### config.mk
export PLATFORM = asap7
export DESIGN_NAME = coin_render
export DESIGN_NICKNAME = d
export VERILOG_FILES = /design/src/rtl/coin_render.sv
export SDC_FILE = /design/constraint.sdc
export NUM_CORES = 1
export LEC_CHECK = 0
export BUFFER_PORTS_ARGS = -buffer_cell BUFx2_ASAP7_75t_R
export CAP_MARGIN = 20
export CORE_MARGIN = 1.2
export CORE_UTILIZATION = 45
export CORNER = TC
export CTS_CLUSTER_DIAMETER = 15
export DETAILED_ROUTE_END_ITERATION = 10
export GPL_ROUTABILITY_DRIVEN = 0
export GPL_TIMING_DRIVEN = 0
export SYNTH_ARGS = -nofsm -noshare
export SYNTH_HDL_FRONTEND = slang
export SYNTH_SLANG_ARGS = --single-unit
### constraint.sdc
# times in ps, capacitances in fF
create_clock -name pixClk -period 533 [get_ports pixClk]
set_input_delay 26.65 -clock pixClk [delete_from_list [all_inputs] [get_ports pixClk]]
set_output_delay 26.65 -clock pixClk [all_outputs]
set_load 0.5 [all_outputs]
### src/rtl/coin_render.sv
// coin_render: the player square moves one step per frame. A coin waits at a
// position chosen by an LFSR. Touching the coin adds one to the score and
// starts a respawn.
// Each pixel gets its colour one cycle after its counters arrive. The syncs
// are delayed by the same cycle so that they stay aligned with RGB.
//
// Ports
//   pixClk            pixel clock (only clock)
//   rst               synchronous active-high reset
//   horiz_counter     current pixel column (11 bits)
//   vert_counter      current line (10 bits)
//   video             1 = visible region
//   horiz_sync_pulse  hsync from the timing core
//   vert_sync_pulse   vsync from the timing core
//   btn               {up, down, left, right}, 1 = pressed
//   red/green/blue    registered 4-bit colour
//   hsync_out         horiz_sync_pulse delayed one cycle
//   vsync_out         vert_sync_pulse delayed one cycle
//   score             coins collected, saturates at 255
//
// state   | meaning
// PLAY    | coin is visible; overlap is checked after each position update
// COLLECT | one cycle that bumps the score
// RESPAWN | try one LFSR candidate per cycle until a legal one is found

module coin_render #(
    parameter int hDisp = 640,
    parameter int vDisp = 480,
    parameter int PSIZE = 16,
    parameter int CSIZE = 8,
    parameter int STEP  = 2
) (
    input  logic        pixClk,
    input  logic        rst,
    input  logic [10:0] horiz_counter,
    input  logic [9:0]  vert_counter,
    input  logic        video,
    input  logic        horiz_sync_pulse,
    input  logic        vert_sync_pulse,
    input  logic [3:0]  btn,
    output logic [3:0]  red,
    output logic [3:0]  green,
    output logic [3:0]  blue,
    output logic        hsync_out,
    output logic        vsync_out,
    output logic [7:0]  score
);

    localparam logic [9:0] PX_MAX = 10'(hDisp - PSIZE);
    localparam logic [8:0] PY_MAX = 9'(vDisp - PSIZE);
    localparam logic [9:0] CX_MAX = 10'(hDisp - CSIZE);
    localparam logic [8:0] CY_MAX = 9'(vDisp - CSIZE);

    typedef enum logic [1:0] {PLAY, COLLECT, RESPAWN} state_t;

    state_t      state, state_next;
    logic [9:0]  px, cx, px_next, cand_x;
    logic [8:0]  py, cy, py_next, cand_y;
    logic [15:0] lfsr;
    logic        pos_upd, frame_tick, cand_ok, load_coin, score_inc;
    logic        in_player, in_coin;
    logic [10:0] px_inc;
    logic [9:0]  py_inc;

    // Player/coin overlap. The values are widened so that pos+size cannot wrap.
    function automatic logic hits(input logic [9:0] pxv, input logic [8:0] pyv,
                                  input logic [9:0] cxv, input logic [8:0] cyv);
        return ({1'b0, pxv} < {1'b0, cxv} + 11'(CSIZE)) &&
               ({1'b0, cxv} < {1'b0, pxv} + 11'(PSIZE)) &&
               ({1'b0, pyv} < {1'b0, cyv} + 10'(CSIZE)) &&
               ({1'b0, cyv} < {1'b0, pyv} + 10'(PSIZE));
    endfunction

    assign frame_tick = (horiz_counter == 11'd0) && (vert_counter == 10'(vDisp));

    // If both buttons of an axis are pressed, that axis holds.
    // The subtract path tests for underflow before it subtracts.
    always_comb begin
        px_inc  = {1'b0, px} + 11'(STEP);
        py_inc  = {1'b0, py} + 10'(STEP);
        px_next = px;
        py_next = py;
        if (btn[0] && !btn[1])
            px_next = (px_inc > {1'b0, PX_MAX}) ? PX_MAX : px_inc[9:0];
        else if (btn[1] && !btn[0])
            px_next = (px < 10'(STEP)) ? 10'd0 : px - 10'(STEP);
        if (btn[2] && !btn[3])
            py_next = (py_inc > {1'b0, PY_MAX}) ? PY_MAX : py_inc[8:0];
        else if (btn[3] && !btn[2])
            py_next = (py < 9'(STEP)) ? 9'd0 : py - 9'(STEP);
    end

    assign cand_x  = lfsr[9:0];
    assign cand_y  = lfsr[8:0];
    assign cand_ok = (cand_x <= CX_MAX) && (cand_y <= CY_MAX) &&
                     !hits(px, py, cand_x, cand_y);

    always_comb begin
        state_next = state;
        load_coin  = 1'b0;
        score_inc  = 1'b0;
        case (state)
            PLAY:    if (pos_upd && hits(px, py, cx, cy)) state_next = COLLECT;
            COLLECT: begin
                score_inc  = 1'b1;
                state_next = RESPAWN;
            end
            RESPAWN: if (cand_ok) begin
                load_coin  = 1'b1;
                state_next = PLAY;
            end
            default: state_next = PLAY;
        endcase
    end

    assign in_player = ({1'b0, px} <= horiz_counter) &&
                       (horiz_counter < {1'b0, px} + 11'(PSIZE)) &&
                       ({1'b0, py} <= vert_counter) &&
                       (vert_counter < {1'b0, py} + 10'(PSIZE));
    assign in_coin   = (state == PLAY) &&
                       ({1'b0, cx} <= horiz_counter) &&
                       (horiz_counter < {1'b0, cx} + 11'(CSIZE)) &&
                       ({1'b0, cy} <= vert_counter) &&
                       (vert_counter < {1'b0, cy} + 10'(CSIZE));

    always_ff @(posedge pixClk) begin
        if (rst) begin
            state     <= PLAY;
            px        <= 10'd312;
            py        <= 9'd232;
            cx        <= 10'd100;
            cy        <= 9'd100;
            lfsr      <= 16'hACE1;
            pos_upd   <= 1'b0;
            score     <= 8'd0;
            red       <= 4'h0;
            green     <= 4'h0;
            blue      <= 4'h0;
            hsync_out <= 1'b1;
            vsync_out <= 1'b1;
        end else begin
            state   <= state_next;
            lfsr    <= {lfsr[14:0], lfsr[15] ^ lfsr[13] ^ lfsr[12] ^ lfsr[10]};
            pos_upd <= frame_tick;
            if (frame_tick) begin
                px <= px_next;
                py <= py_next;
            end
            if (score_inc && score != 8'hFF) score <= score + 8'd1;
            if (load_coin) begin
                cx <= cand_x;
                cy <= cand_y;
            end
            hsync_out <= horiz_sync_pulse;
            vsync_out <= vert_sync_pulse;
            if (!video)         {red, green, blue} <= 12'h000;
            else if (in_player) {red, green, blue} <= 12'h0F0;
            else if (in_coin)   {red, green, blue} <= 12'hFF0;
            else                {red, green, blue} <= 12'h004;
        end
    end

endmodule

# Yosys cells after proc, flatten, opt, wreduce, memory -nomap -nowiden
# Index checks and enable logic that the tools add are counted.
# classes
n_reduce_logical	36
order_cmp	22
mux	17
addsub	11
eq_ne	6
bitwise	4
# op_table
cell	n
< comparator 10 x 11 -> 1 bit	4
< comparator 9 x 10 -> 1 bit	4
two-way mux 10 bit	4
two-way mux 9 bit	4
adder 10 x 4 -> 11 bit, second input constant	2
<= comparator 10 x 11 -> 1 bit	2
logical AND 1 bit	22
< comparator 11 bit	2
adder 9 x 4 -> 10 bit, second input constant	2
<= comparator 9 x 10 -> 1 bit	2
< comparator 10 bit	2
adder 10 x 2 -> 11 bit, second input constant	1
adder 10 x 5 -> 11 bit, second input constant	1
greater-than comparator 11 x 10 -> 1 bit, second input constant	1
zero test 11 bit	1
adder 9 x 2 -> 10 bit, second input constant	1
adder 9 x 5 -> 10 bit, second input constant	1
equality test 10 x 9 -> 1 bit, second input constant	1
greater-than comparator 10 x 9 -> 1 bit, second input constant	1
<= comparator 10 bit, second input constant	1
< comparator 10 x 2 -> 1 bit, second input constant	1
subtractor 10 x 2 -> 10 bit, second input constant	1
<= comparator 9 bit, second input constant	1
< comparator 9 x 2 -> 1 bit, second input constant	1
19 further kinds	33
# word_totals
input_bits	30
wordCells	109
regBits	79
output_inout_bits	22

# Depth between registers and ports, before layout
# Gate-level depths: netlist of run 1.
# depth
ltp_word	9
depth_mapped	11

# Worst setup path before layout of run 1
# OpenSTA, ideal clock, no wires.
# synth_timing
kind	flip-flop to flip-flop
start	register lfsr[5]
end	register state[1]
setup_ps	18.5
synth_period_minus_slack_ps	383.5
n_path_buf	3
arrival_ps	365.0
path_stages_with_launch	11
setup_slack_ps	149.5
required_time_ps	514.5
path_cell_list	DFFHQNx1 BUFx6f OR5x1 BUFx6f OA211x2 OA22x2 OA211x2 OR4x2 BUFx12f AOI211x1 OA21x2
# synth_via
elab_chain_len	9
# synth_lines
item	line_no	text
start: declaration	59	logic [15:0] lfsr;
start signal: assignment	143	lfsr <= {lfsr[14:0], lfsr[15] ^ lfsr[13] ^ lfsr[12] ^ lfsr[10]};
adder 10 x 4 -> 11 bit	68	return ({1'b0, pxv} < {1'b0, cxv} + 11'(CSIZE)) &&
< comparator 10 x 11 -> 1 bit	68	
logical AND 1 bit	68	
logical AND 1 bit	69	({1'b0, cxv} < {1'b0, pxv} + 11'(PSIZE)) &&
logical AND 1 bit	70	({1'b0, pyv} < {1'b0, cyv} + 10'(CSIZE)) &&
zero test 1 bit	96	!hits(px, py, cand_x, cand_y);
logical AND 1 bit (*)	95	assign cand_ok = (cand_x <= CX_MAX) && (cand_y <= CY_MAX) &&
!= test 2 bit (no source line) (*)	-	
AND reduction 2 bit (no source line) (*)	-	
end signal: assignment	142	state <= state_next;
end: declaration	56	state_t state, state_next;
# Every way passes the cells marked *; elsewhere a longest branch is shown, timed or not.
# A chain may end at the register's enable or synchronous reset.

# Worst setup path in the final report of run 1
# layout_timing
start	register px[5]
end	register cx[2]
# layout_via
elab_chain_len	9
# layout_lines
item	line_no	text
start: declaration	57	logic [9:0] px, cx, px_next, cand_x;
start signal: assignment	146	px <= px_next;
adder 10 x 5 -> 11 bit	69	
< comparator 10 x 11 -> 1 bit	69	
logical AND 1 bit (*)	68	
logical AND 1 bit (*)	69	
logical AND 1 bit (*)	70	
zero test 1 bit (*)	96	
logical AND 1 bit (*)	95	
two-way mux 1 bit (*)	108	RESPAWN: if (cand_ok) begin
two-way mux 1 bit (*)	102	case (state)
end signal: assignment	151	cx <= cand_x;
end: declaration	57	
# Marked as above.

==> summary.json, run 1 <==
{
  "fin_area": {"value": 108, "unit": "um^2"},
  "fmax": {"value": 2400, "unit": "MHz"},
  "maxCapViolCount": {"value": 0},
  "post_drt_wl_per_cell": {"value": 2.68, "unit": "um"},
  "leakage": {"value": 0.107, "unit": "uW"},
  "die_area": {"value": 301, "unit": "um^2"},
  "async_reset_ff_share": {"value": 0, "unit": "%"},
  "max-vdd-ir-drop": {"value": 1.03, "unit": "mV"},
  "min_period_over_period": {"value": 78.2, "unit": "%"},
  "worst-slew-pin-transition": {"value": 97.9, "unit": "ps"},
  "ys_top_cells_by_area": {"value": "DFFHQNx1_ASAP7_75t_R (17%), AO21x1_ASAP7_75t_R (6.6%), BUFx2_ASAP7_75t_R (6.0%)"},
  "cts_root_buffer": {"value": "BUFx4_ASAP7_75t_R"},
  "cp-end-kind": {"value": "flop"},
  "timing.setup.tns": {"value": 0, "unit": "ps"},
  "globalRouteTotalUtil": {"value": 11.1, "unit": "%"},
  "drt-vias-per-instance": {"value": 8.19},
  "crit_buf_inv": {"value": 3},
  "timing_hold_violations_final": {"value": 0},
  "drive_above_1_share": {"value": 43.6, "unit": "%"},
  "avgSynthCellArea": {"value": 0.114, "unit": "um^2"},
  "initialDrtViolationCount": {"value": 267},
  "yosysTopAreaCellShare": {"value": 17.1, "unit": "%"},
  "cts_tree": {"value": "done"},
  "cts.clk_slew.worst_paths": {"value": 24, "unit": "ps"},
  "std_cell_rows": {"value": 54},
  "ys.flop_type": {"value": "DFFHQNx1_ASAP7_75t_R"},
  "synth_cells": {"value": 879},
  "setup.worst_path.start_class": {"value": "flop"},
  "run_status": {"value": "finished, final reports clean"},
  "holdCritPathClass": {"value": "primary input to flop"},
  "io_buffer_count": {"value": 37},
  "drtPass1Iterations": {"value": 4},
  "cp_cell_sequence": {"value": "BUFx3 > BUFx2 > OR3x1 > XOR2x2 > AO221x1 > AOI221x1 > OR4x2 > BUFx12f > NAND3x1 > AO21x2"},
  "maxSlewHeadroom": {"value": 69.4, "unit": "%"},
  "crit_path_max_fanout": {"value": 10},
  "cpMaxStageDelayCell": {"value": "OR4x2_ASAP7_75t_R"},
  "total_count_of_max_transition_violations_in_the_final_report": {"value": 0},
  "cp_slowest_stage_delay": {"value": 64, "unit": "ps"},
  "setup_slack_of_the_critical_path_after_layout": {"value": 116, "unit": "ps"},
  "fill_cells": {"value": 1245},
  "post_dp_cell_area": {"value": 106, "unit": "um^2"},
  "seq_area": {"value": 17.2, "unit": "um^2"},
  "area_added_between_synthesis_and_finish": {"value": 7.90, "unit": "%"},
  "critPathKind": {"value": "flop to flop"},
  "die_x": {"value": 17.3, "unit": "um"},
  "clk-insertion-delay-late": {"value": 64, "unit": "ps"},
  "detail-route-antenna-nets": {"value": 0},
  "vias": {"value": 8578},
  "start_util": {"value": 46.3, "unit": "%"},
  "sequential_cell_area_fraction_in_the_yosys_report": {"value": 17.1, "unit": "%"},
  "net_count_reported_at_finish": {"value": 965},
  "pre_cts_slack": {"value": 121, "unit": "ps"},
  "first_pass_grt_wire_length": {"value": 4.18, "unit": "mm"},
  "postCtsSetupBuffers": {"value": 0},
  "mostFrequentLayoutCells": {"value": "BUFx2_ASAP7_75t_R (128), INVx1_ASAP7_75t_R (82), AO21x1_ASAP7_75t_R (76), NAND2x1_ASAP7_75t_R (62), DFFHQNx1_ASAP7_75t_R (59)"},
  "ctsHtreeMaxLevel": {"value": 3},
  "finalWirelength": {"value": 2.81, "unit": "mm"},
  "yosys.area.top_type": {"value": "DFFHQNx1_ASAP7_75t_R"},
  "dieHeight": {"value": 17.3, "unit": "um"},
  "fin_skew": {"value": 5.20, "unit": "ps"},
  "via_count_of_the_first_global_routing_pass": {"value": 7459},
  "core_area": {"value": 217, "unit": "um^2"},
  "antenna_cells": {"value": 0},
  "num_io_pins": {"value": 52},
  "critical-path-top-delay-family": {"value": "simple AND/OR/NAND/NOR gates"},
  "area_of_the_multi_input_gates": {"value": 72.8, "unit": "um^2"},
  "crit_required": {"value": 583, "unit": "ps"},
  "rsz_0062_raised_after_global_routing": {"value": "false"},
  "yosysWarningCount": {"value": 1},
  "cts_buffers": {"value": 9},
  "p_total": {"value": 305, "unit": "uW"},
  "finalSetupViolations": {"value": 0},
  "largest_net_degree_at_the_start_of_global_routing": {"value": 11},
  "grt-ovfl-total": {"value": 0},
  "timing.final.crit_period": {"value": 417, "unit": "ps"},
  "layout.cells.most_common": {"value": "BUFx2_ASAP7_75t_R"},
  "ys_ff_latch": {"value": 59},
  "cts-root-to-sink-buffers": {"value": 2},
  "dp_hpwl": {"value": 2.15, "unit": "mm"},
  "cts_num_sinks": {"value": 59},
  "netlist_area": {"value": 101, "unit": "um^2"},
  "remaining_drc_errors": {"value": 0},
  "arrival": {"value": 467, "unit": "ps"},
  "finalNonFillerCells": {"value": 1047},
  "ys_types": {"value": 47},
  "dp.cells": {"value": 1026},
  "power_per_cell_area": {"value": 2810, "unit": "nW/um^2"}
}
-- routing by layer --
layer / global-route usage [%] / wire length (um) / up-vias
M7: 0 / 0 / -
M6: 0 / 0 / 0
M5: 2.36 / 65 / 0
M4: 2.17 / 239 / 51
M3: 22.1 / 1340 / 509
M2: 27.0 / 1170 / 4754
M1: - / - / 3264
-- logic make-up (layout without fill, tap and decap cells) --
logic type	Yosys count	count (layout)	share of synthesized area, %
AND/OR/NAND/NOR	280	280	25.9
AO/OA/AOI/OAI	289	289	34.9
flip-flops	59	59	17.1
adder cells (fa/ha/maj)	28	28	3.65
other	1	3	0.0435
buffers and inverters	172	230	10.5
XOR/XNOR	50	50	7.99
-- synthesized netlist by cell type, types with 6 or more instances --
cell,instances
MAJx2_ASAP7_75t_R,28
OR5x1_ASAP7_75t_R,8
DFFHQNx1_ASAP7_75t_R,59
BUFx2_ASAP7_75t_R,83
OA211x2_ASAP7_75t_R,35
AO22x1_ASAP7_75t_R,9
OR2x2_ASAP7_75t_R,37
AND4x1_ASAP7_75t_R,8
AND3x1_ASAP7_75t_R,27
OA22x2_ASAP7_75t_R,13
AOI21x1_ASAP7_75t_R,17
OA21x2_ASAP7_75t_R,38
OR3x1_ASAP7_75t_R,31
INVx1_ASAP7_75t_R,82
AO221x1_ASAP7_75t_R,29
AO21x1_ASAP7_75t_R,76
XOR2x2_ASAP7_75t_R,19
NAND2x1_ASAP7_75t_R,62
NOR2x1_ASAP7_75t_R,28
NAND3x1_ASAP7_75t_R,6
OR4x1_ASAP7_75t_R,25
AO32x1_ASAP7_75t_R,10
OAI21x1_ASAP7_75t_R,19
OAI22x1_ASAP7_75t_R,9
XNOR2x2_ASAP7_75t_R,30
AND2x2_ASAP7_75t_R,39
-- flip-flops by register name, indices dropped and copies added (netlist names) --
name,cells
blue,1
cx,10
green,1
hsync_out,1
lfsr,16
pos_upd,1
px,9
py,8
red,1
score,8
state,2
vsync_out,1
-- stage by stage --
stage / utilization [%] / hold WS, ps
global placement: 49.0 / 46.2
finish: 49.9 / 11.8
global route: 49.9 / 7.44
CTS: 49.9 / 8.81
detailed placement: 49.0 / 47.0
floorplan: - / 36.8
-- path summary, 6_finish.rpt --
kind,to,from,cells past startpoint,slack [ps]
max reg2reg,cx[2],px[5],10,116
max,cx[2],px[5],10,116
min,py[8],btn[2],3,12
min reg2reg,lfsr[15],lfsr[14],1,46
-- layout make-up --
cell class | instances | share of cell area (%)
Tie cell | 3 | 0.121
Tap cell | 108 | 2.90
Multi-Input combinational cell | 647 | 67.1
Timing Repair Buffer | 43 | 2.89
Clock buffer | 14 | 1.38
Buffer | 89 | 6.33
Clock inverter | 1 | 0.0672
Inverter | 83 | 3.36
Sequential cell | 59 | 15.9
-- repair_timing --
item | CTS | global route
hold buffers | 6 | 0
gates resized for setup | 0 | 0
endpoints found under the hold margin | 5 | 0
-- power breakdown --
| group | internal (uW) | switching (uW) | total [uW] |
|---|---|---|---|
| registers | 133 | 2.73 | 136 |
| clock network | 49.3 | 51.7 | 101 |
| logic | 32.9 | 35.5 | 68.5 |
| total | 215 | 89.9 | 305 |
-- worst min-delay path, stage by stage --
cell and delay (ps):
BUFx2_ASAP7_75t_R 15, BUFx2_ASAP7_75t_R 22, OA21x2_ASAP7_75t_R 25
Note: power is estimated with default switching activity, not from simulation.
==> run 2: changes to the inputs <==
Clock period 533 ps to 390 ps, I/O delays scaled along.
==> run 2 against run 1 <==
  * The run now ends with negative setup slack unresolved
  * Cell count up 1.8%
  * Clock skew shrank 0.22 ps
  * Sequential share of layout area down 0.26 points
  * Total power up 38%
  * First-iteration DRC count decreased by 11%
  * Sequential power grew 36%
  * Worst hold slack worse by 7.4 ps
==> summary.json, run 2 (synthesis results as in run 1) <==
{
  "die_area": {"value": 301, "unit": "um^2", "change": "unchanged"},
  "drtPass1Iterations": {"value": 4, "change": "unchanged"},
  "io_buffer_count": {"value": 37, "change": "unchanged"},
  "sum_of_m3_wire_segment_lengths_after_detailed_routing": {"value": 1.37, "unit": "mm", "change": "was 1.34 mm"},
  "timing.final.crit_period": {"value": 401, "unit": "ps", "change": "was 417 ps"},
  "layout.cells.most_common": {"value": "BUFx2_ASAP7_75t_R", "change": "unchanged"},
  "std_cell_rows": {"value": 54, "change": "unchanged"},
  "start_util": {"value": 46.3, "unit": "%", "change": "unchanged"},
  "via_count_of_the_first_global_routing_pass": {"value": 7538, "change": "was 7459"},
  "reg2reg_depth": {"value": 10, "change": "unchanged"},
  "maxSlewHeadroom": {"value": 69.8, "unit": "%", "change": "was 69.4%"},
  "area_added_between_synthesis_and_finish": {"value": 10.2, "unit": "%", "change": "was 7.90%"},
  "core_area": {"value": 217, "unit": "um^2", "change": "unchanged"},
  "max-vdd-ir-drop": {"value": 1.43, "unit": "mV", "change": "was 1.03 mV"},
  "die_x": {"value": 17.3, "unit": "um", "change": "unchanged"},
  "maxCapViolCount": {"value": 0, "change": "unchanged"},
  "largest_net_degree_at_the_start_of_global_routing": {"value": 11, "change": "unchanged"},
  "largest_register": {"value": "lfsr", "change": "unchanged"},
  "dp_hpwl": {"value": 2.15, "unit": "mm", "change": "unchanged"},
  "fin_skew": {"value": 4.97, "unit": "ps", "change": "was 5.20 ps"},
  "globalRouteTotalUtil": {"value": 11.2, "unit": "%", "change": "was 11.1%"},
  "cts_num_sinks": {"value": 59, "change": "unchanged"},
  "cts_buffers": {"value": 9, "change": "unchanged"},
  "rr_startpoint": {"value": "lfsr[5]", "change": "was px[5]"},
  "initialDrtViolationCount": {"value": 237, "change": "was 267"},
  "drt-vias-per-instance": {"value": 8.28, "change": "was 8.19"},
  "timing_hold_violations_final": {"value": 0, "change": "unchanged"},
  "worstReg2RegEnd": {"value": "cx[4]", "change": "was cx[2]"},
  "drive_above_1_share": {"value": 45.8, "unit": "%", "change": "was 43.6%"},
  "cts.clk_slew.worst_paths": {"value": 24, "unit": "ps", "change": "about the same"},
  "reg2reg_setup_slack": {"value": -11, "unit": "ps", "change": "was 116 ps"},
  "arrival": {"value": 460, "unit": "ps", "change": "was 467 ps"},
  "grt-ovfl-total": {"value": 0, "change": "unchanged"},
  "crit_required": {"value": 449, "unit": "ps", "change": "was 583 ps"},
  "fin_hold_ws": {"value": 4.38, "unit": "ps", "change": "was 11.8 ps"},
  "cts_root_buffer": {"value": "BUFx4_ASAP7_75t_R", "change": "unchanged"},
  "mostFrequentLayoutCells": {"value": "BUFx2_ASAP7_75t_R (122), INVx1_ASAP7_75t_R (78), AO21x1_ASAP7_75t_R (76), NAND2x1_ASAP7_75t_R (62), DFFHQNx1_ASAP7_75t_R (54)", "change": "was BUFx2_ASAP7_75t_R (128), INVx1_ASAP7_75t_R (82), AO21x1_ASAP7_75t_R (76), NAND2x1_ASAP7_75t_R (62), DFFHQNx1_ASAP7_75t_R (59)"},
  "finalSetupViolations": {"value": 7, "change": "was 0"},
  "crit_path_end": {"value": "cx[4]", "change": "was cx[2]"},
  "violations": {"value": "negative setup slack"},
  "setup.worst_path.start_class": {"value": "flop", "change": "unchanged"},
  "timing.setup.tns": {"value": -30.3, "unit": "ps", "change": "was 0 ps"},
  "leakage": {"value": 0.112, "unit": "uW", "change": "was 0.107 uW"},
  "worst-slew-pin-transition": {"value": 96.7, "unit": "ps", "change": "was 97.9 ps"},
  "m2_length": {"value": 1.16, "unit": "mm", "change": "was 1.17 mm"},
  "cts-root-to-sink-buffers": {"value": 2, "change": "unchanged"},
  "largest_registers": {"value": "lfsr x16, cx x10, px x9", "change": "unchanged"},
  "net_count_reported_at_finish": {"value": 984, "change": "was 965"},
  "crit_path_max_fanout": {"value": 6, "change": "was 10"},
  "ctsHtreeMaxLevel": {"value": 3, "change": "unchanged"},
  "antenna_cells": {"value": 0, "change": "unchanged"},
  "critPathKind": {"value": "flop to flop", "change": "unchanged"},
  "fin_area": {"value": 111, "unit": "um^2", "change": "was 108 um^2"},
  "first_pass_grt_wire_length": {"value": 4.23, "unit": "mm", "change": "was 4.18 mm"},
  "p_total": {"value": 420, "unit": "uW", "change": "was 305 uW"},
  "cts_tree": {"value": "done", "change": "unchanged"},
  "post_drt_wl_per_cell": {"value": 2.68, "unit": "um", "change": "about the same"},
  "cp-end-kind": {"value": "flop", "change": "unchanged"},
  "total_count_of_max_transition_violations_in_the_final_report": {"value": 0, "change": "unchanged"},
  "post_dp_cell_area": {"value": 106, "unit": "um^2", "change": "unchanged"},
  "run_status": {"value": "complete, but fails checks", "change": "was finished, final reports clean"},
  "min_path_cells": {"value": 3, "change": "unchanged"},
  "detail-route-antenna-nets": {"value": 0, "change": "unchanged"},
  "remaining_drc_errors": {"value": 0, "change": "unchanged"},
  "finalWirelength": {"value": 2.86, "unit": "mm", "change": "was 2.81 mm"},
  "clk-insertion-delay-late": {"value": 64, "unit": "ps", "change": "about the same"},
  "dieHeight": {"value": 17.3, "unit": "um", "change": "unchanged"},
  "min_period_over_period": {"value": 103, "unit": "%", "change": "was 78.2%"},
  "vias": {"value": 8829, "change": "was 8578"},
  "largest_register_ffs": {"value": 16, "change": "unchanged"},
  "worst_setup_path_startpoint": {"value": "lfsr[5]", "change": "was px[5]"},
  "rsz_0062_raised_after_global_routing": {"value": "true", "change": "was false"},
  "fmax": {"value": 2490, "unit": "MHz", "change": "was 2400 MHz"},
  "routed_wl_m4": {"value": 263, "unit": "um", "change": "was 239 um"},
  "num_io_pins": {"value": 52, "change": "unchanged"},
  "setup_slack_of_the_critical_path_after_layout": {"value": -11.1, "unit": "ps", "change": "was 116 ps"},
  "power_per_cell_area": {"value": 3790, "unit": "nW/um^2", "change": "was 2810 nW/um^2"},
  "holdCritPathClass": {"value": "primary input to flop", "change": "unchanged"}
}
==> run 2: final cells by class <==
cell class | count | area, um^2
flip-flops and latches | 59 | 17.3
well taps | 108 | 3.15
clock inverters | 1 | 0.0729
inverters | 83 | 3.72
plain buffers | 88 | 7.12
repair buffers | 63 | 4.96
multi-input cells | 647 | 72.9
tie cells | 3 | 0.131
fillers | 1251 | 107
clock buffers | 14 | 1.50
==> run 2: how the worst min path moves through the flow <==
stage                     start        end  slack, ps
4_1_cts                  btn[2]      py[8]          2
3_3_place_gp   horiz_sync_pulse  hsync_out         46
3_5_place_dp    vert_sync_pulse  vsync_out         46
5_1_grt                  btn[2]      py[8]        0.3
6_report                 btn[2]      py[8]          4
2_1_floorplan  horiz_sync_pulse  hsync_out         30
==> run 2: what timing repair did <==
action / CTS / global route
pin swaps: 6 / 6
gates resized for setup: 16 / 8
setup endpoints to repair: 14 / 13
cloned: 1 / 1
hold buffers: 6 / 0
setup buffers: 14 / 4
hold endpoints to repair: 5 / 0
==> run 2: routing by layer <==
layer / global-route usage, % / share of wire [%] / vias up
M3: 22.5 / 48 / 586
M2: 27.2 / 41 / 4896
M7: 0 / 0 / -
M4: 2.22 / 9.2 / 46
M6: 0 / 0 / 0
M5: 2.36 / 2.3 / 0
M1: - / - / 3301
==> run 2: worst max-delay path, cell delays in order (launching register included) <==
cell and delay [ps]:
DFFHQNx1_ASAP7_75t_R 56, BUFx6f_ASAP7_75t_R 23, OR5x1_ASAP7_75t_R 50, BUFx6f_ASAP7_75t_R 26
MAJx2_ASAP7_75t_R 27, OA211x2_ASAP7_75t_R 36, OA31x2_ASAP7_75t_R 28, OR4x2_ASAP7_75t_R 63
BUFx3_ASAP7_75t_R 30, AO21x1_ASAP7_75t_R 20, OA211x2_ASAP7_75t_R 34
==> run 2: power breakdown <==
part | switching, uW | internal (uW) | total, uW
clock network | 70.2 | 67.4 | 138
registers | 3.47 | 182 | 185
logic | 49.8 | 47.1 | 97.0
==> run 2: through the flow <==
stage          util, %  std cells  setup WS (ps)
2_1_floorplan        -        881           6.54
3_3_place_gp      49.0       1026          -23.7
3_5_place_dp      49.0       1026          -21.8
4_1_cts           50.7       1062          -12.3
5_1_grt           51.0       1066          -17.1
6_report          51.0       1066          -11.1
==> run 3: changes to the inputs <==
Settings changed: CORE_UTILIZATION 45 to 62, PLACE_DENSITY set to 0.83.
==> run 3 against run 2 <==
  * The run still ends with negative setup slack unresolved
  * Wire length decreased by 7.8%
  * Flip-flop and latch count unchanged
  * Critical path depth unchanged
  * Global-route usage increased by 2.3 points
  * Clock power increased by 9%
  * Largest cell class unchanged
  * Maximum frequency decreased by 0.88%
  * Sequential share of layout area decreased by 0.088 points
  * Clock-buffer cell count decreased by 1
  * Highest routed layer unchanged
  * Total power increased by 3.4%
  * Clock skew decreased by 1.0 ps
  * First-iteration DRC count increased by 0.84%
  * Die area decreased by 24%
==> summary.json, run 3 (synthesis results as in run 1) <==
{
  "postLayoutCoreUtil": {"value": 70.7, "unit": "%", "change": "was 51.0%"},
  "rr_startpoint": {"value": "lfsr[3]", "change": "was lfsr[5]"},
  "first_pass_grt_wire_length": {"value": 3.95, "unit": "mm", "change": "was 4.23 mm"},
  "hold_end": {"value": "py[8]", "change": "unchanged"},
  "die_area": {"value": 229, "unit": "um^2", "change": "was 301 um^2"},
  "cts_buffers": {"value": 9, "change": "unchanged"},
  "drt-vias-per-instance": {"value": 8.55, "change": "was 8.28"},
  "cp_slowest_stage_delay": {"value": 72, "unit": "ps", "change": "was 63 ps"},
  "fin_area": {"value": 111, "unit": "um^2", "change": "about the same"},
  "setup.worst_path.start_class": {"value": "flop", "change": "unchanged"},
  "cp_cell_sequence": {"value": "OR5x1 > BUFx6f > OA211x2 > OA22x2 > BUFx3 > AO211x2 > OR4x2 > BUFx3 > AO21x1 > OA211x2", "change": "was BUFx6f > OR5x1 > BUFx6f > MAJx2 > OA211x2 > OA31x2 > OR4x2 > BUFx3 > AO21x1 > OA211x2"},
  "layout.cells.most_common": {"value": "BUFx2_ASAP7_75t_R", "change": "unchanged"},
  "die_x": {"value": 15.1, "unit": "um", "change": "was 17.3 um"},
  "cpMaxStageDelayCell": {"value": "DFFHQNx2_ASAP7_75t_R", "change": "was OR4x2_ASAP7_75t_R"},
  "fin_skew": {"value": 3.98, "unit": "ps", "change": "was 4.97 ps"},
  "reg2reg_setup_slack": {"value": -15, "unit": "ps", "change": "was -11 ps"},
  "mostFrequentLayoutCells": {"value": "BUFx2_ASAP7_75t_R (120), INVx1_ASAP7_75t_R (78), AO21x1_ASAP7_75t_R (76), NAND2x1_ASAP7_75t_R (62), DFFHQNx1_ASAP7_75t_R (54)", "change": "was BUFx2_ASAP7_75t_R (122), INVx1_ASAP7_75t_R (78), AO21x1_ASAP7_75t_R (76), NAND2x1_ASAP7_75t_R (62), DFFHQNx1_ASAP7_75t_R (54)"},
  "dp_hpwl": {"value": 1.95, "unit": "mm", "change": "was 2.15 mm"},
  "pre_cts_slack": {"value": -19.5, "unit": "ps", "change": "was -21.8 ps"},
  "fmax": {"value": 2470, "unit": "MHz", "change": "was 2490 MHz"},
  "cts.clk_slew.worst_paths": {"value": 21, "unit": "ps", "change": "was 24 ps"},
  "dieHeight": {"value": 15.1, "unit": "um", "change": "was 17.3 um"},
  "rsz_0062_raised_after_global_routing": {"value": "true", "change": "unchanged"},
  "p_total": {"value": 434, "unit": "uW", "change": "was 420 uW"},
  "worstReg2RegEnd": {"value": "cx[9]", "change": "was cx[4]"},
  "min_period_over_period": {"value": 104, "unit": "%", "change": "was 103%"},
  "cts-root-to-sink-buffers": {"value": 2, "change": "unchanged"},
  "cp-end-kind": {"value": "flop", "change": "unchanged"},
  "num_io_pins": {"value": 52, "change": "unchanged"},
  "clk-insertion-delay-late": {"value": 64, "unit": "ps", "change": "about the same"},
  "largest_register": {"value": "lfsr", "change": "unchanged"},
  "largest_register_ffs": {"value": 16, "change": "unchanged"},
  "sum_of_m3_wire_segment_lengths_after_detailed_routing": {"value": 1.29, "unit": "mm", "change": "was 1.37 mm"},
  "m2_length": {"value": 899, "unit": "um", "change": "was 1.16 mm"},
  "antenna_cells": {"value": 0, "change": "unchanged"},
  "timing_hold_violations_final": {"value": 0, "change": "unchanged"},
  "maxCapViolCount": {"value": 0, "change": "unchanged"},
  "routed_wl_m4": {"value": 351, "unit": "um", "change": "was 263 um"},
  "power_per_cell_area": {"value": 3900, "unit": "nW/um^2", "change": "was 3790 nW/um^2"},
  "violations": {"value": "negative setup slack", "change": "unchanged"},
  "post_dp_cell_area": {"value": 106, "unit": "um^2", "change": "about the same"},
  "grt-ovfl-total": {"value": 0, "change": "unchanged"},
  "post_drt_wl_per_cell": {"value": 2.49, "unit": "um", "change": "was 2.68 um"},
  "finalWirelength": {"value": 2.64, "unit": "mm", "change": "was 2.86 mm"},
  "largest_net_degree_at_the_start_of_global_routing": {"value": 11, "change": "unchanged"},
  "arrival": {"value": 464, "unit": "ps", "change": "was 460 ps"},
  "max-vdd-ir-drop": {"value": 1.64, "unit": "mV", "change": "was 1.43 mV"},
  "setup_slack_of_the_critical_path_after_layout": {"value": -14.7, "unit": "ps", "change": "was -11.1 ps"},
  "crit_required": {"value": 449, "unit": "ps", "change": "about the same"},
  "io_buffer_count": {"value": 37, "change": "unchanged"},
  "leakage": {"value": 0.115, "unit": "uW", "change": "was 0.112 uW"},
  "hp-start": {"value": "btn[2]", "change": "unchanged"},
  "cts_num_sinks": {"value": 59, "change": "unchanged"},
  "drive_above_1_share": {"value": 46.3, "unit": "%", "change": "was 45.8%"},
  "via_count_of_the_first_global_routing_pass": {"value": 7644, "change": "was 7538"},
  "start_util": {"value": 63.8, "unit": "%", "change": "was 46.3%"},
  "maxSlewHeadroom": {"value": 69.8, "unit": "%", "change": "about the same"},
  "holdCritPathClass": {"value": "primary input to flop", "change": "unchanged"},
  "min_path_cells": {"value": 3, "change": "unchanged"},
  "core_area": {"value": 158, "unit": "um^2", "change": "was 217 um^2"},
  "vias": {"value": 9053, "change": "was 8829"},
  "crit_path_max_fanout": {"value": 8, "change": "was 6"},
  "area_added_between_synthesis_and_finish": {"value": 10.8, "unit": "%", "change": "was 10.2%"},
  "std_cell_rows": {"value": 46, "change": "was 54"},
  "worst-slew-pin-transition": {"value": 96.6, "unit": "ps", "change": "was 96.7 ps"},
  "finalSetupViolations": {"value": 9, "change": "was 7"},
  "ctsHtreeMaxLevel": {"value": 3, "change": "unchanged"},
  "cts_tree": {"value": "done", "change": "unchanged"},
  "initialDrtViolationCount": {"value": 239, "change": "was 237"},
  "detail-route-antenna-nets": {"value": 0, "change": "unchanged"},
  "largest_registers": {"value": "lfsr x16, cx x10, px x9", "change": "unchanged"},
  "fin_hold_ws": {"value": 4.73, "unit": "ps", "change": "was 4.38 ps"},
  "total_count_of_max_transition_violations_in_the_final_report": {"value": 0, "change": "unchanged"},
  "reg2reg_depth": {"value": 10, "change": "unchanged"},
  "remaining_drc_errors": {"value": 0, "change": "unchanged"},
  "cts_root_buffer": {"value": "BUFx4_ASAP7_75t_R", "change": "unchanged"},
  "run_status": {"value": "complete, but fails checks", "change": "unchanged"},
  "timing.final.crit_period": {"value": 405, "unit": "ps", "change": "was 401 ps"},
  "net_count_reported_at_finish": {"value": 993, "change": "was 984"},
  "globalRouteTotalUtil": {"value": 13.5, "unit": "%", "change": "was 11.2%"},
  "critPathKind": {"value": "flop to flop", "change": "unchanged"},
  "drtPass1Iterations": {"value": 4, "change": "unchanged"}
}
==> run 3: changes by cell type in the layout (fill, tap and decap cells not counted) <==
cell                 before  now
BUFx4f_ASAP7_75t_R        3    4
BUFx12f_ASAP7_75t_R       1    2
BUFx10_ASAP7_75t_R        1    3
BUFx2_ASAP7_75t_R       122  120
INVx5_ASAP7_75t_R         0    1
BUFx6f_ASAP7_75t_R        7    4
BUFx3_ASAP7_75t_R        22   31
==> run 3: where the power goes <==
part           switching (uW)  total, uW  leakage [uW]  internal (uW)
Combinational            50.0       98.8        0.0991           48.6
Sequential               3.44        185        0.0132            182
Clock                    69.4        150       0.00234           80.6
Total                     123        434         0.115            311
==> run 3: area by class of cell <==
| class | count | area, um^2 |
|---|---|---|
| Inverter | 83 | 3.72 |
| Timing Repair Buffer | 72 | 5.76 |
| Sequential cell | 59 | 17.3 |
| Tap cell | 92 | 2.68 |
| Clock buffer | 13 | 1.65 |
| Buffer | 88 | 7.16 |
| Clock inverter | 2 | 0.175 |
| Multi-Input combinational cell | 647 | 72.9 |
| Fill cell | 876 | 46.2 |
| Tie cell | 3 | 0.131 |
==> run 3: critical path: cells and delay by family (launching register included) <==
| family | cells | cell delay (ps) |
|---|---|---|
| compound gates | 5 | 136 |
| flops | 1 | 72 |
| simple gates | 2 | 117 |
| buf+inv | 3 | 73 |
==> run 3: repair_timing <==
action                                 CTS  global route
hold buffers                             6             0
setup buffers                           21             7
setup endpoints to repair               14            14
endpoints found under the hold margin    5             0
pin swaps                                9             5
gates cloned                             1             0
gates resized for setup                 20             3
==> run 3: how the worst max path moves through the flow <==
| stage | from | endpoint | slack (ps) | depth (start not counted) |
|---|---|---|---|---|
| floorplan | lfsr[5] | state[1] | 7 | 10 |
| global placement | px[5] | cx[2] | -18 | 10 |
| detailed placement | px[5] | cx[2] | -19 | 10 |
| CTS | lfsr[5] | cx[9] | -3 | 10 |
| global route | lfsr[3] | cx[9] | -16 | 10 |
| finish | lfsr[3] | cx[9] | -15 | 10 |
==> run 3: routing by layer <==
| layer | global-route usage, % | vias to the layer above | share of wire (%) |
|---|---|---|---|
| M6 | 0 | 0 | 0 |
| M3 | 27.6 | 819 | 49 |
| M4 | 2.54 | 71 | 13 |
| M2 | 30.9 | 4843 | 34 |
| M7 | 0 | - | 0 |
| M5 | 4.34 | 0 | 3.7 |
| M1 | - | 3320 | - |
==> run 3: per-stage QoR <==
stage | instances | setup TNS [ps]
after floorplan | 881 | 0
after global placement | 1010 | -164
after detailed placement | 1010 | -177
after CTS | 1052 | -3.15
after global routing | 1059 | -81.7
final | 1059 | -70.0
